File: src/rtl/rv32i_types.sv
// Shared core types: load/store FSM states, access sizes, funct3 encodings
// and the legality check used when an op is accepted.
package rv32i_types;

  typedef enum logic [1:0] {
    LSU_IDLE   = 2'd0,
    LSU_ACCESS = 2'd1,
    LSU_RESP   = 2'd2,
    LSU_FAULT  = 2'd3
  } lsu_state_t;

  typedef enum logic [1:0] {
    MEM_BYTE  = 2'b00,
    MEM_HALF  = 2'b01,
    MEM_WORD  = 2'b10,
    MEM_DWORD = 2'b11
  } mem_size_t;

  localparam logic [2:0] F3_LB  = 3'b000;
  localparam logic [2:0] F3_LH  = 3'b001;
  localparam logic [2:0] F3_LW  = 3'b010;
  localparam logic [2:0] F3_LD  = 3'b011;
  localparam logic [2:0] F3_LBU = 3'b100;
  localparam logic [2:0] F3_LHU = 3'b101;
  localparam logic [2:0] F3_LWU = 3'b110;
  localparam logic [2:0] F3_SB  = 3'b000;
  localparam logic [2:0] F3_SH  = 3'b001;
  localparam logic [2:0] F3_SW  = 3'b010;
  localparam logic [2:0] F3_SD  = 3'b011;

  // off is the byte offset inside the data word, zero-extended to 3 bits.
  function automatic logic lsu_illegal(input int unsigned xlen, input logic store,
                                       input logic [2:0] funct3, input logic [2:0] off);
    logic bad;
    bad = 1'b0;
    if (funct3 == 3'b111) bad = 1'b1;
    if (store && funct3[2]) bad = 1'b1;
    if ((xlen == 32) && (funct3[1:0] == 2'b11)) bad = 1'b1;
    if ((xlen == 32) && (funct3 == F3_LWU)) bad = 1'b1;
    case (mem_size_t'(funct3[1:0]))
      MEM_HALF:  if (off[0]) bad = 1'b1;
      MEM_WORD:  if (off[1:0] != 2'b00) bad = 1'b1;
      MEM_DWORD: if (off != 3'b000) bad = 1'b1;
      default:   ;
    endcase
    return bad;
  endfunction

endpackage

File: src/rtl/load_align.sv
// Load data extraction: picks the addressed byte/half/word/dword out of the
// memory word and sign- or zero-extends it to XLEN.
module load_align
  import rv32i_types::*;
#(
  parameter int XLEN  = 32,
  parameter int OFF_W = $clog2(XLEN / 8)
) (
  input  logic [XLEN-1:0]  rdata_i,
  input  logic [OFF_W-1:0] off_i,
  input  logic [2:0]       funct3_i,
  output logic [XLEN-1:0]  data_o
);

  logic [XLEN-1:0] shifted;
  logic [XLEN-1:0] mask;
  logic            sign;

  // Mask-and-fill keeps the extension legal for XLEN=32, where a word
  // needs no fill bits at all.
  always_comb begin
    shifted = rdata_i >> {off_i, 3'b000};
    mask    = '1;
    sign    = 1'b0;
    case (mem_size_t'(funct3_i[1:0]))
      MEM_BYTE: begin mask = XLEN'(8'hFF);          sign = shifted[7];  end
      MEM_HALF: begin mask = XLEN'(16'hFFFF);       sign = shifted[15]; end
      MEM_WORD: begin mask = XLEN'(32'hFFFF_FFFF);  sign = shifted[31]; end
      default:  begin mask = '1;                    sign = 1'b0;        end
    endcase
    data_o = (shifted & mask) | ({XLEN{sign & ~funct3_i[2]}} & ~mask);
  end

endmodule

File: src/rtl/load_store_unit.sv
// Load/store unit between EX/MEM and the data memory port: byte-lane stores,
// extended loads, alignment faults and a stalling multi-cycle handshake.
module load_store_unit
  import rv32i_types::*;
#(
  parameter int XLEN   = 32,
  parameter int ADDR_W = 32,
  parameter int BE_W   = XLEN / 8
) (
  input  logic              clk,
  input  logic              rst,
  input  logic              req_valid,
  output logic              req_ready,
  input  logic              req_store,
  input  logic [2:0]        req_funct3,
  input  logic [ADDR_W-1:0] req_addr,
  input  logic [XLEN-1:0]   req_wdata,
  input  logic [4:0]        req_rd,
  output logic              dmem_read,
  output logic              dmem_write,
  output logic [ADDR_W-1:0] dmem_address,
  output logic [XLEN-1:0]   dmem_wdata,
  output logic [BE_W-1:0]   dmem_byte_enable,
  input  logic [XLEN-1:0]   dmem_rdata,
  input  logic              dmem_resp,
  output logic              rsp_valid,
  output logic [XLEN-1:0]   rsp_data,
  output logic [4:0]        rsp_rd,
  output logic              rsp_fault,
  output logic              stall,
  output logic [1:0]        dbg_state
);

  localparam int OFF_W = $clog2(BE_W);

  // Handshake: an op transfers on a rising edge where req_valid && req_ready;
  // req_ready is high only in IDLE, so EX/MEM must hold the op until then.
  lsu_state_t       state_q;
  logic             store_q;
  logic [2:0]       funct3_q;
  logic [OFF_W-1:0] off_q;
  logic [4:0]       rd_q;

  logic [OFF_W-1:0] req_off;
  logic             illegal;
  logic [BE_W-1:0]  lane_be_d;
  logic [XLEN-1:0]  lane_wdata_d;
  logic [XLEN-1:0]  align_data;

  assign req_off   = req_addr[OFF_W-1:0];
  assign illegal   = lsu_illegal(XLEN, req_store, req_funct3, 3'(req_off));
  assign req_ready = (state_q == LSU_IDLE);
  assign stall     = (state_q != LSU_IDLE);
  assign dbg_state = state_q;

  always_comb begin
    lane_be_d    = '1;
    lane_wdata_d = req_wdata << {req_off, 3'b000};
    if (req_store) begin
      case (mem_size_t'(req_funct3[1:0]))
        MEM_BYTE: lane_be_d = BE_W'(1)     << req_off;
        MEM_HALF: lane_be_d = BE_W'(3)     << req_off;
        MEM_WORD: lane_be_d = BE_W'(4'hF)  << req_off;
        default:  lane_be_d = '1;
      endcase
    end else begin
      lane_wdata_d = '0;
    end
  end

  load_align #(.XLEN(XLEN), .OFF_W(OFF_W)) u_load_align (
    .rdata_i  (dmem_rdata),
    .off_i    (off_q),
    .funct3_i (funct3_q),
    .data_o   (align_data)
  );

  always_ff @(posedge clk or negedge rst) begin
    if (!rst) begin
      state_q          <= LSU_IDLE;
      store_q          <= 1'b0;
      funct3_q         <= 3'b000;
      off_q            <= '0;
      rd_q             <= 5'd0;
      dmem_read        <= 1'b0;
      dmem_write       <= 1'b0;
      dmem_address     <= '0;
      dmem_wdata       <= '0;
      dmem_byte_enable <= '0;
      rsp_valid        <= 1'b0;
      rsp_data         <= '0;
      rsp_rd           <= 5'd0;
      rsp_fault        <= 1'b0;
    end else begin
      case (state_q)
        LSU_IDLE: begin
          if (req_valid) begin
            store_q  <= req_store;
            funct3_q <= req_funct3;
            off_q    <= req_off;
            rd_q     <= req_rd;
            if (illegal) begin
              state_q   <= LSU_FAULT;
              rsp_valid <= 1'b1;
              rsp_fault <= 1'b1;
              rsp_data  <= '0;
              rsp_rd    <= 5'd0;
            end else begin
              state_q          <= LSU_ACCESS;
              dmem_read        <= ~req_store;
              dmem_write       <= req_store;
              dmem_address     <= {req_addr[ADDR_W-1:OFF_W], {OFF_W{1'b0}}};
              dmem_wdata       <= lane_wdata_d;
              dmem_byte_enable <= lane_be_d;
            end
          end
        end
        LSU_ACCESS: begin
          if (dmem_resp) begin
            state_q    <= LSU_RESP;
            dmem_read  <= 1'b0;
            dmem_write <= 1'b0;
            rsp_valid  <= 1'b1;
            rsp_fault  <= 1'b0;
            rsp_data   <= store_q ? '0 : align_data;
            rsp_rd     <= store_q ? 5'd0 : rd_q;
          end
        end
        default: begin
          state_q   <= LSU_IDLE;
          rsp_valid <= 1'b0;
          rsp_fault <= 1'b0;
          rsp_data  <= '0;
          rsp_rd    <= 5'd0;
        end
      endcase
    end
  end

endmodule
File: config.mk
export PLATFORM = ihp-sg13g2
export DESIGN_NAME = load_store_unit
export DESIGN_NICKNAME = d
export VERILOG_FILES = /design/src/rtl/rv32i_types.sv /design/src/rtl/load_align.sv /design/src/rtl/load_store_unit.sv
export SDC_FILE = /design/constraint.sdc
export NUM_CORES = 1
export LEC_CHECK = 0
export ABC_AREA = 1
export BUFFER_PORTS_ARGS = -buffer_cell sg13g2_buf_2
export CORE_AREA = 25 25 190 193
export CTS_CLUSTER_SIZE = 4
export DETAILED_ROUTE_END_ITERATION = 6
export DIE_AREA = 0 0 215 218
export GPL_ROUTABILITY_DRIVEN = 1
export PLACE_DENSITY = 0.7
export SETUP_SLACK_MARGIN = 0.3
export SLEW_MARGIN = 30
export SYNTH_ARGS = -nofsm -noshare
export SYNTH_HDL_FRONTEND = slang
export SYNTH_HIERARCHICAL = 1
export SYNTH_SLANG_ARGS = --single-unit
File: constraint.sdc
create_clock -name clk -period 1.66 [get_ports clk]
set_clock_uncertainty 0.2 [all_clocks]
set_input_delay 0 -clock clk [delete_from_list [all_inputs] [get_ports clk]]
set_output_delay 0 -clock clk [all_outputs]
set_load 0.01 [all_outputs]
==> flow_metrics.env, run 1 <==
export IMPL_synth_warnings=4
export IMPL_grt_setup_unrepaired="yes"
export IMPL_num_vias=8096
export IMPL_die_w_um=215
export IMPL_final_nets=1471
export IMPL_drv_fanout=1
export IMPL_finalSetupViolations=0
export IMPL_maxSlewHeadroom_pct=90.3
export IMPL_grt_max_degree=17
export IMPL_violations="fanout limit"
export IMPL_sw_frac_of_total_pct=27.4
export IMPL_routedWlPerCell_um=30.8
export IMPL_area_growth_pct=71.0
export IMPL_pwr_share_comb_pct=34.1
export IMPL_gp_congestion=0.600
export IMPL_rows=44
export IMPL_ios=222
export IMPL_startpoint_type="flip-flop"
export IMPL_start_util_pct=43.1
export IMPL_routed_via_density=5.92
export IMPL_drt_pre_antenna_iters=5
export IMPL_clkTransAtPathRegs_ps=30
export IMPL_port_buffers=219
export IMPL_grt_overflow=0
export IMPL_end_kind="flip-flop"
export IMPL_arrival_ps=1550
export IMPL_path_buf_inv=1
export IMPL_max_freq_ghz=0.665
export IMPL_cp_required_ps=1700
export IMPL_antenna_found_initial=0
export IMPL_max_cap_violations=0
export IMPL_ys_ff_latch=120
export IMPL_syn_avg_cell_area_um2=14.2
export IMPL_path_class="flip-flop to flip-flop"
export IMPL_finalPower_mw=15.2
export IMPL_drc=0
export IMPL_antenna_left=0
export IMPL_synth_cell_types=23
export IMPL_ys_seq_area_share_pct=50.0
export IMPL_path_cells="nor2b_2, nand3_1, nand2_1, nand2_1, nand2_2, nand2_2, buf_8, nand2_2, nor2b_2, nand3_1, nand2_1"
export IMPL_drive_gt1_share_pct=31.1
export IMPL_irDropWorstVdd_mv=9.82
export IMPL_p_leak_nw=689
export IMPL_worst_pin_slew_ps=243
export IMPL_dp_hpwl_mm=25.3
export IMPL_n_antenna_cell=0
export IMPL_core_um2=27300
export IMPL_dr_wl_metal3_mm=16.2
export IMPL_critPathMaxStageDelay_ps=180
export IMPL_power_switching_mw=4.16
export IMPL_cts_made_buffers=49
export IMPL_h_tree_depth=5
export IMPL_well_tap_count=0
export IMPL_fin_crit_ps=1500
export IMPL_wirelength_mm=42.1
export IMPL_hold_path_class="input pin to flip-flop"
export IMPL_grt_pass1_wl_mm=57.1
export IMPL_synthCells=831
export IMPL_tns_ps=0
export IMPL_grt_pass1_vias=7642
export IMPL_path_delay_family="simple AND/OR/NAND/NOR gates"
export IMPL_slowest_stage="dfrbpq_2"
export IMPL_clkPwrFrac_pct=26.7
export IMPL_dr_wl_metal4_mm=3.49
export IMPL_worstPathMaxFanout=5
export IMPL_wl_metal2_mm=22.3
export IMPL_power_density_nw_per_um2=754
export IMPL_fp_dieH_um=218
export IMPL_clk_latency_ps=370
export IMPL_p_int_mw=11.0
export IMPL_finalCritPeriodShare_pct=90.6
export IMPL_syn_area_um2=11800
export IMPL_clkSinkCount=120
export IMPL_cts_tree="done"
export IMPL_die_area_um2=46900
export IMPL_seq_power_share_pct=39.2
export IMPL_drt_iter0_markers=685
export IMPL_status="finished with violations"
export IMPL_cts_root_buffer="buf_8"
export IMPL_track_usage_pct=10.9
export IMPL_hold_viol=0
export IMPL_cts_buffer_depth=3
export IMPL_slew_viol_final=0
state kept, by name (all words and copies together) (netlist names):
register,cells
dbg_state,2
dmem_address,30
dmem_byte_enable,4
dmem_read,1
dmem_wdata,32
dmem_write,1
funct3_q,3
off_q,2
rd_q,5
rsp_data,32
rsp_fault,1
rsp_rd,5
rsp_valid,1
store_q,1
worst paths after layout:
| kind | to | cells past startpoint | from | slack [ps] |
|---|---|---|---|---|
| min in group asynchronous | rsp_data[9] | 3 | rst | 230 |
| worst max register to register | rsp_data[18] | 11 | funct3_q[1] | 160 |
| max in group asynchronous | funct3_q[1] | 4 | rst | 600 |
| worst min-delay path | dmem_write | 8 | req_addr[0] | 30 |
| worst min register to register | rsp_data[4] | 2 | rsp_data[4] | 80 |
| worst max-delay path | rsp_data[18] | 11 | funct3_q[1] | 160 |
placed cells by master, fill, tap and decap left out, drive strengths merged:
cell type and n:
nand2b 57, nor2 39, dlygate4sd3 160, nand2 225, a21o 2, a22oi 8
o21ai 100, mux2 8, nor3 1, inv 81, and2 2, nand3 61
dlygate4sd2 1, a21oi 41, nor2b 34, tielo 2, buf 426, dfrbpq 120
per-stage QoR:
| stage | cell area [um^2] | utilization [%] | hold slack, ps | std cells | setup WS (ps) |
|---|---|---|---|---|---|
| after global placement | 14100 | 51.5 | -35.3 | 1103 | 75.4 |
| after CTS | 18500 | 67.9 | -128 | 1340 | 262 |
| after global routing | 20100 | 73.7 | 15.4 | 1368 | 102 |
| after detailed placement | 14100 | 51.5 | -28.7 | 1103 | 16.7 |
| after floorplan | 11800 | - | -103 | 832 | 317 |
| final | 20100 | 73.7 | 31.4 | 1368 | 156 |
final cells by class:
class                           instances  area, um^2
Fill cell                            1077        7180
Timing Repair Buffer                  538        7130
Sequential cell                       120        5890
Multi-Input combinational cell        578        5140
Clock buffer                           49        1500
Inverter                               73         405
Clock inverter                          8        43.5
Tie cell                                2        14.5
tightest hold or removal path, stage by stage:
cell	delay, ps
buf_2	120
nor2_2	80
nand2_2	40
nand2_1	50
nand3_1	70
nand2_2	80
nand3_1	60
nand2_1	60
what timing repair did:
item,CTS,global route
setup buffers,20,27
resized for setup,38,174
hold buffers,160,3
pin swaps,30,59
cloned,0,0
endpoints found under the hold margin,146,5
setup endpoints to repair,104,109
cell families after synthesis:
logic type,after synthesis,synth area share [%]
and+or+nand+nor,419,28.5
AOI/OAI and AO/OA,151,11.8
buffers and inverters,132,8.47
DFF,120,50.0
muxes,8,1.23
other,1,0.0617
layer usage:
layer	global-route usage [%]	vias to the layer above	part of all wire (%)
Metal2	28.5	3805	53
Metal5	0.0302	-	0.12
Metal4	1.03	9	8.3
Metal1	-	3814	-
Metal3	15.4	468	39
power by group through the flow:
stage,logic (mW),clock network [mW],registers [mW]
floorplan,1.98,0,5.99
global placement,3.65,0,5.87
detailed placement,3.70,0,5.88
CTS,4.18,4.02,5.88
global route,5.57,4.22,6.02
finish,5.17,4.06,5.95
cells in the mapped netlist, drive strengths merged:
cell type,count,share of area [%]
dfrbpq,120,50
nor2b,34,2.7
a21oi,41,3.2
nor3,1,0.077
a22oi,8,0.74
nand3,61,4.7
tielo,1,0.062
buf,59,5.1
inv,73,3.4
mux2,8,1.2
nand2b,57,4.4
and2,2,0.15
nand2,225,14
nor2,39,2.5
o21ai,100,7.7
a21o,2,0.22
(Power assumes the default switching activity.)
==> run 2, diff against run 1 <==
Settings changed: CORE_AREA 25 25 190 193 to 25 25 225 228, CTS_CLUSTER_DIAMETER set to 40, DIE_AREA 0 0 215 218 to 0 0 250 253, PLACE_DENSITY 0.7 to unset.
==> run 2 against run 1 <==
  * The flow still finishes with violations (fanout limit)
  * Global-route usage shrank 3.1 points
  * Sequential share of layout area grew 0.89 points
  * Core utilization shrank 25 points
==> flow_metrics.env, run 2 (synthesis results as in run 1) <==
export IMPL_wirelength_mm=39.3
export IMPL_violations="fanout limit"
export IMPL_grt_setup_unrepaired="yes"
export IMPL_fillerInstances=2240
export IMPL_p_leak_nw=1470
export IMPL_worstPathMaxFanout=8
export IMPL_hold_path_class="input pin to flip-flop"
export IMPL_slowest_stage="dfrbpq_2"
export IMPL_well_tap_count=0
export IMPL_power_density_nw_per_um2=764
export IMPL_final_nets=1466
export IMPL_maxSlewHeadroom_pct=88.7
export IMPL_seq_power_share_pct=39.6
export IMPL_drive_gt1_share_pct=29.8
export IMPL_grt_pass1_vias=7440
export IMPL_grt_pass1_wl_mm=55.8
export IMPL_worst_pin_slew_ps=284
export IMPL_clkSinkCount=120
export IMPL_mostFrequentLayoutCells="243 x buf_2, 193 x nand2_1, 160 x dlygate4sd3_1"
export IMPL_cts_buffer_depth=3
export IMPL_h_tree_depth=5
export IMPL_clkTransAtPathRegs_ps=30
export IMPL_drv_fanout=1
export IMPL_finalCritPeriodShare_pct=86.6
export IMPL_path_class="flip-flop to flip-flop"
export IMPL_cp_required_ps=1710
export IMPL_holdWs_ps=0.0282
export IMPL_max_freq_ghz=0.696
export IMPL_regArea_um2=5890
export IMPL_n_antenna_cell=0
export IMPL_start_util_pct=29.5
export IMPL_critPathMaxStageDelay_ps=220
export IMPL_drt_iter0_markers=459
export IMPL_power_switching_mw=4.02
export IMPL_core_um2=39900
export IMPL_drt_pre_antenna_iters=4
export IMPL_arrival_ps=1490
export IMPL_die_area_um2=63300
export IMPL_status="finished with violations"
export IMPL_die_w_um=250
export IMPL_largestRegisters="dmem_wdata: 32 flops, rsp_data: 32 flops, dmem_address: 30 flops"
export IMPL_drc=0
export IMPL_fp_dieH_um=253
export IMPL_cts_tree="done"
export IMPL_fin_crit_ps=1440
export IMPL_path_delay_family="simple AND/OR/NAND/NOR gates"
export IMPL_gp_congestion=0.592
export IMPL_antenna_left=0
export IMPL_slew_viol_final=0
export IMPL_final_common_cell="buf_2"
export IMPL_stdcell_count=1363
export IMPL_rows=53
export IMPL_end_kind="flip-flop"
export IMPL_port_buffers=219
export IMPL_hold_viol=0
export IMPL_routed_via_density=5.50
export IMPL_p_int_mw=10.9
export IMPL_tns_ps=0
export IMPL_area_growth_pct=66.0
export IMPL_path_buf_inv=2
export IMPL_ios=222
export IMPL_finalSetupViolations=0
export IMPL_pwr_share_comb_pct=33.3
export IMPL_irDropWorstVdd_mv=18.6
export IMPL_startpoint_type="flip-flop"
export IMPL_clkPwrFrac_pct=27.1
export IMPL_dp_hpwl_mm=26.4
export IMPL_clk_latency_ps=360
export IMPL_routedWlPerCell_um=28.9
export IMPL_cts_root_buffer="buf_8"
export IMPL_multiInputGateArea_um2=5080
export IMPL_antenna_found_initial=0
export IMPL_dp_cells=1110
export IMPL_num_vias=7494
export IMPL_track_usage_pct=7.83
export IMPL_grt_max_degree=17
export IMPL_cts_made_buffers=49
export IMPL_max_cap_violations=0
export IMPL_grt_overflow=0
export IMPL_path_cells="buf_8, nor2_2, nor2b_1, nand2_1, nand3_1, nand2_1, nand2_2, nand3_1, buf_8, nand2_2, nor2b_2, nand3_1, nand2_1"
export IMPL_sw_frac_of_total_pct=27.0
==> run 2: power by group through the flow <==
| stage | combinational [mW] | clock, mW | sequential (mW) |
|---|---|---|---|
| floorplan | 1.98 | 0 | 5.99 |
| global placement | 3.70 | 0 | 5.87 |
| detailed placement | 3.75 | 0 | 5.88 |
| CTS | 4.19 | 4.06 | 5.88 |
| global route | 5.39 | 4.24 | 6.00 |
| finish | 4.97 | 4.03 | 5.91 |
==> run 2: worst reg2reg max path, stage delays in order, from the launching register on <==
cell,delay [ps]
dfrbpq_2,220
buf_8,90
nor2_2,30
nor2b_1,60
nand2_1,60
nand3_1,40
nand2_1,60
nand2_2,40
nand3_1,120
buf_8,130
nand2_2,30
nor2b_2,90
nand3_1,80
nand2_1,40
==> run 2: path summary, 6_finish.rpt <==
kind                            cells after the start        endpoint  slack [ps]        start
worst max-delay path                               13    rsp_data[11]         220     off_q[0]
worst min-delay path                                8      dmem_write        0.03  req_addr[0]
worst max register to register                     13    rsp_data[11]         220     off_q[0]
worst min register to register                      2     rsp_data[8]          90  rsp_data[8]
max in group asynchronous                           4         rd_q[3]         630          rst
min in group asynchronous                           3  dmem_wdata[30]         250          rst
==> run 2: what timing repair did <==
action,CTS,global route
endpoints found under the setup margin,89,92
resized for setup,45,131
pin swaps,42,32
hold buffers,160,1
setup buffers,15,21
hold endpoints to repair,157,1
==> run 2: cell type report <==
| class | instances | area share (%) |
|---|---|---|
| Clock inverter | 8 | 0.223 |
| Inverter | 73 | 2.09 |
| Clock buffer | 49 | 7.70 |
| Timing Repair Buffer | 533 | 33.8 |
| Multi-Input combinational cell | 578 | 26.0 |
| Tie cell | 2 | 0.0743 |
| Sequential cell | 120 | 30.1 |
==> run 2: per-stage QoR <==
step           utilization (%)  instance area, um^2  setup WS, ps  power (mW)
2_1_floorplan                -                11800           317        7.97
3_3_place_gp              35.3                14100           149        9.57
3_5_place_dp              35.3                14100          90.3        9.63
4_1_cts                   46.5                18500           243        14.1
5_1_grt                   48.9                19500           122        15.6
6_report                  48.9                19500           222        14.9
==> run 2: per-layer routing <==
layer   up-vias  global-route usage, %  wire length (um)
Metal4        0                  0.540              2550
Metal1     3792                      -                 -
Metal2     3406                   19.4             20300
Metal3      296                   12.1             16500
Metal5        -                      0                 0
==> run 3, diff against run 2 <==
Settings changed: CELL_PAD_IN_SITES_DETAIL_PLACEMENT set to 0, CELL_PAD_IN_SITES_GLOBAL_PLACEMENT set to 1, PLACE_DENSITY_LB_ADDON set to 0.1.
==> run 3 against run 2 <==
  * Combinational power is 3% lower
  * Cell area is 1.5% higher
  * The flow still finishes with violations (fanout limit)
  * Non-clock buffer count is 10 higher
  * Largest cell class unchanged
==> flow_metrics.env, run 3 (synthesis results as in run 1) <==
export IMPL_status="finished with violations"
export IMPL_violations="fanout limit"
export IMPL_largestRegisters="dmem_wdata: 32 flops, rsp_data: 32 flops, dmem_address: 30 flops"
export IMPL_max_cap_violations=0
export IMPL_clk_latency_ps=370
export IMPL_routed_via_density=5.14
export IMPL_drt_pre_antenna_iters=4
export IMPL_rows=53
export IMPL_path_class="flip-flop to flip-flop"
export IMPL_final_area_um2=19800
export IMPL_grt_pass1_vias=7461
export IMPL_worst_pin_slew_ps=248
export IMPL_holdWs_ps=13.9
export IMPL_n_antenna_cell=0
export IMPL_antenna_found_initial=0
export IMPL_tns_ps=0
export IMPL_clkPwrFrac_pct=27.5
export IMPL_fin_crit_ps=1470
export IMPL_multiInputGateArea_um2=5130
export IMPL_seq_power_share_pct=39.9
export IMPL_cp_required_ps=1710
export IMPL_end_kind="flip-flop"
export IMPL_hold_path_class="input pin to flip-flop"
export IMPL_slew_viol_final=0
export IMPL_wl_metal2_mm=20.2
export IMPL_dr_wl_metal4_um=502
export IMPL_core_um2=39900
export IMPL_pwr_share_comb_pct=32.6
export IMPL_drt_iter0_markers=332
export IMPL_die_area_um2=63300
export IMPL_num_vias=7061
export IMPL_port_buffers=219
export IMPL_start_util_pct=29.5
export IMPL_antenna_left=0
export IMPL_sw_frac_of_total_pct=26.3
export IMPL_ios=222
export IMPL_fp_dieH_um=253
export IMPL_final_nets=1476
export IMPL_area_growth_pct=68.4
export IMPL_grt_pass1_wl_mm=54.1
export IMPL_clkSinkCount=120
export IMPL_arrival_ps=1520
export IMPL_drv_fanout=1
export IMPL_h_tree_depth=5
export IMPL_finalSetupViolations=0
export IMPL_grt_max_degree=17
export IMPL_hold_viol=0
export IMPL_startpoint_type="flip-flop"
export IMPL_power_switching_mw=3.89
export IMPL_track_usage_pct=7.54
export IMPL_dr_wl_metal3_mm=16.1
export IMPL_cts_made_buffers=49
export IMPL_max_freq_ghz=0.681
export IMPL_grt_overflow=0
export IMPL_fillerInstances=2399
export IMPL_dp_hpwl_mm=27.7
export IMPL_place_area_um2=14100
export IMPL_well_tap_count=0
export IMPL_p_int_mw=10.9
export IMPL_worstPathMaxFanout=8
export IMPL_clkTransAtPathRegs_ps=20
export IMPL_wirelength_mm=36.8
export IMPL_irDropWorstVdd_mv=19.9
export IMPL_gp_congestion=0.581
export IMPL_cts_buffer_depth=3
export IMPL_die_w_um=250
export IMPL_drc=0
export IMPL_finalCritPeriodShare_pct=88.5
export IMPL_p_leak_nw=1420
export IMPL_maxSlewHeadroom_pct=90.1
export IMPL_routedWlPerCell_um=26.8
export IMPL_grt_setup_unrepaired="yes"
export IMPL_cts_root_buffer="buf_8"
export IMPL_final_common_cell="buf_2"
export IMPL_drive_gt1_share_pct=31.2
export IMPL_mostFrequentLayoutCells="251 x buf_2, 191 x nand2_1, 156 x dlygate4sd3_1"
export IMPL_regArea_um2=5890
export IMPL_cts_tree="done"
export IMPL_power_density_nw_per_um2=745
[run 3: cell types whose count changed in the layout (fill, tap and decap cells not counted), sizes merged]
cell / change
buf: +14
dlygate4sd3: -4
[run 3: area by class of cell]
cell class	count	area share [%]
clock buffer	49	7.59
timing repair buffer	543	34.4
clock inverter	8	0.220
inverter	73	2.06
tie	2	0.0733
sequential	120	29.7
multi-input combinational	578	25.9
[run 3: routing by layer]
metal / vias up / track usage [%] / share of wire, %
Metal1: 3821 / - / -
Metal2: 3151 / 18.6 / 55
Metal3: 87 / 12.2 / 44
Metal4: 2 / 0 / 1.4
Metal5: - / 0 / 0.0054
[run 3: timing repair]
action | in CTS | in global routing
endpoints found under the setup margin | 87 | 110
hold buffers | 156 | 0
setup buffers | 21 | 26
gates cloned | 0 | 0
gates resized for setup | 68 | 135
endpoints found under the hold margin | 165 | 0
pin swaps | 33 | 64
[run 3: through the flow]
step / setup slack [ps] / std cells / total power, mW / utilization [%]
4_1_cts: 203 / 1347 / 14.3 / 46.7
2_1_floorplan: 317 / 832 / 7.97 / -
3_5_place_dp: 97.9 / 1113 / 9.67 / 35.4
3_3_place_gp: 110 / 1113 / 9.68 / 35.4
6_report: 191 / 1373 / 14.8 / 49.7
5_1_grt: 97.0 / 1373 / 15.6 / 49.7
[run 3: power by group through the flow]
| stage | registers, mW | clock network, mW | logic, mW |
|---|---|---|---|
| 6_report | 5.89 | 4.05 | 4.82 |
| 3_3_place_gp | 5.90 | 0 | 3.78 |
| 3_5_place_dp | 5.90 | 0 | 3.77 |
| 2_1_floorplan | 5.99 | 0 | 1.98 |
| 4_1_cts | 5.89 | 4.12 | 4.26 |
| 5_1_grt | 5.99 | 4.28 | 5.30 |
[run 3: final timing paths]
check / endpoint / slack (ps) / startpoint / depth (start not counted)
max reg2reg: rsp_data[15] / 190 / off_q[0] / 13
max: rsp_data[15] / 190 / off_q[0] / 13
min: dmem_read / 10 / req_addr[0] / 8
max in group asynchronous: dmem_byte_enable[2] / 680 / rst / 4
min reg2reg: dmem_wdata[28] / 80 / dmem_wdata[28] / 2
min in group asynchronous: dmem_wdata[25] / 230 / rst / 3
[run 3: worst max-delay path, stage by stage (launching register included)]
cell and delay [ps]:
dfrbpq_2 220, buf_1 90, nand2b_1 40, nand2_2 60, buf_1 70, buf_1 60, buf_1 70, buf_2 80
buf_2 70, a21o_1 100, nand2_1 40, nor2b_2 90, nand3_1 100, nand2_1 60
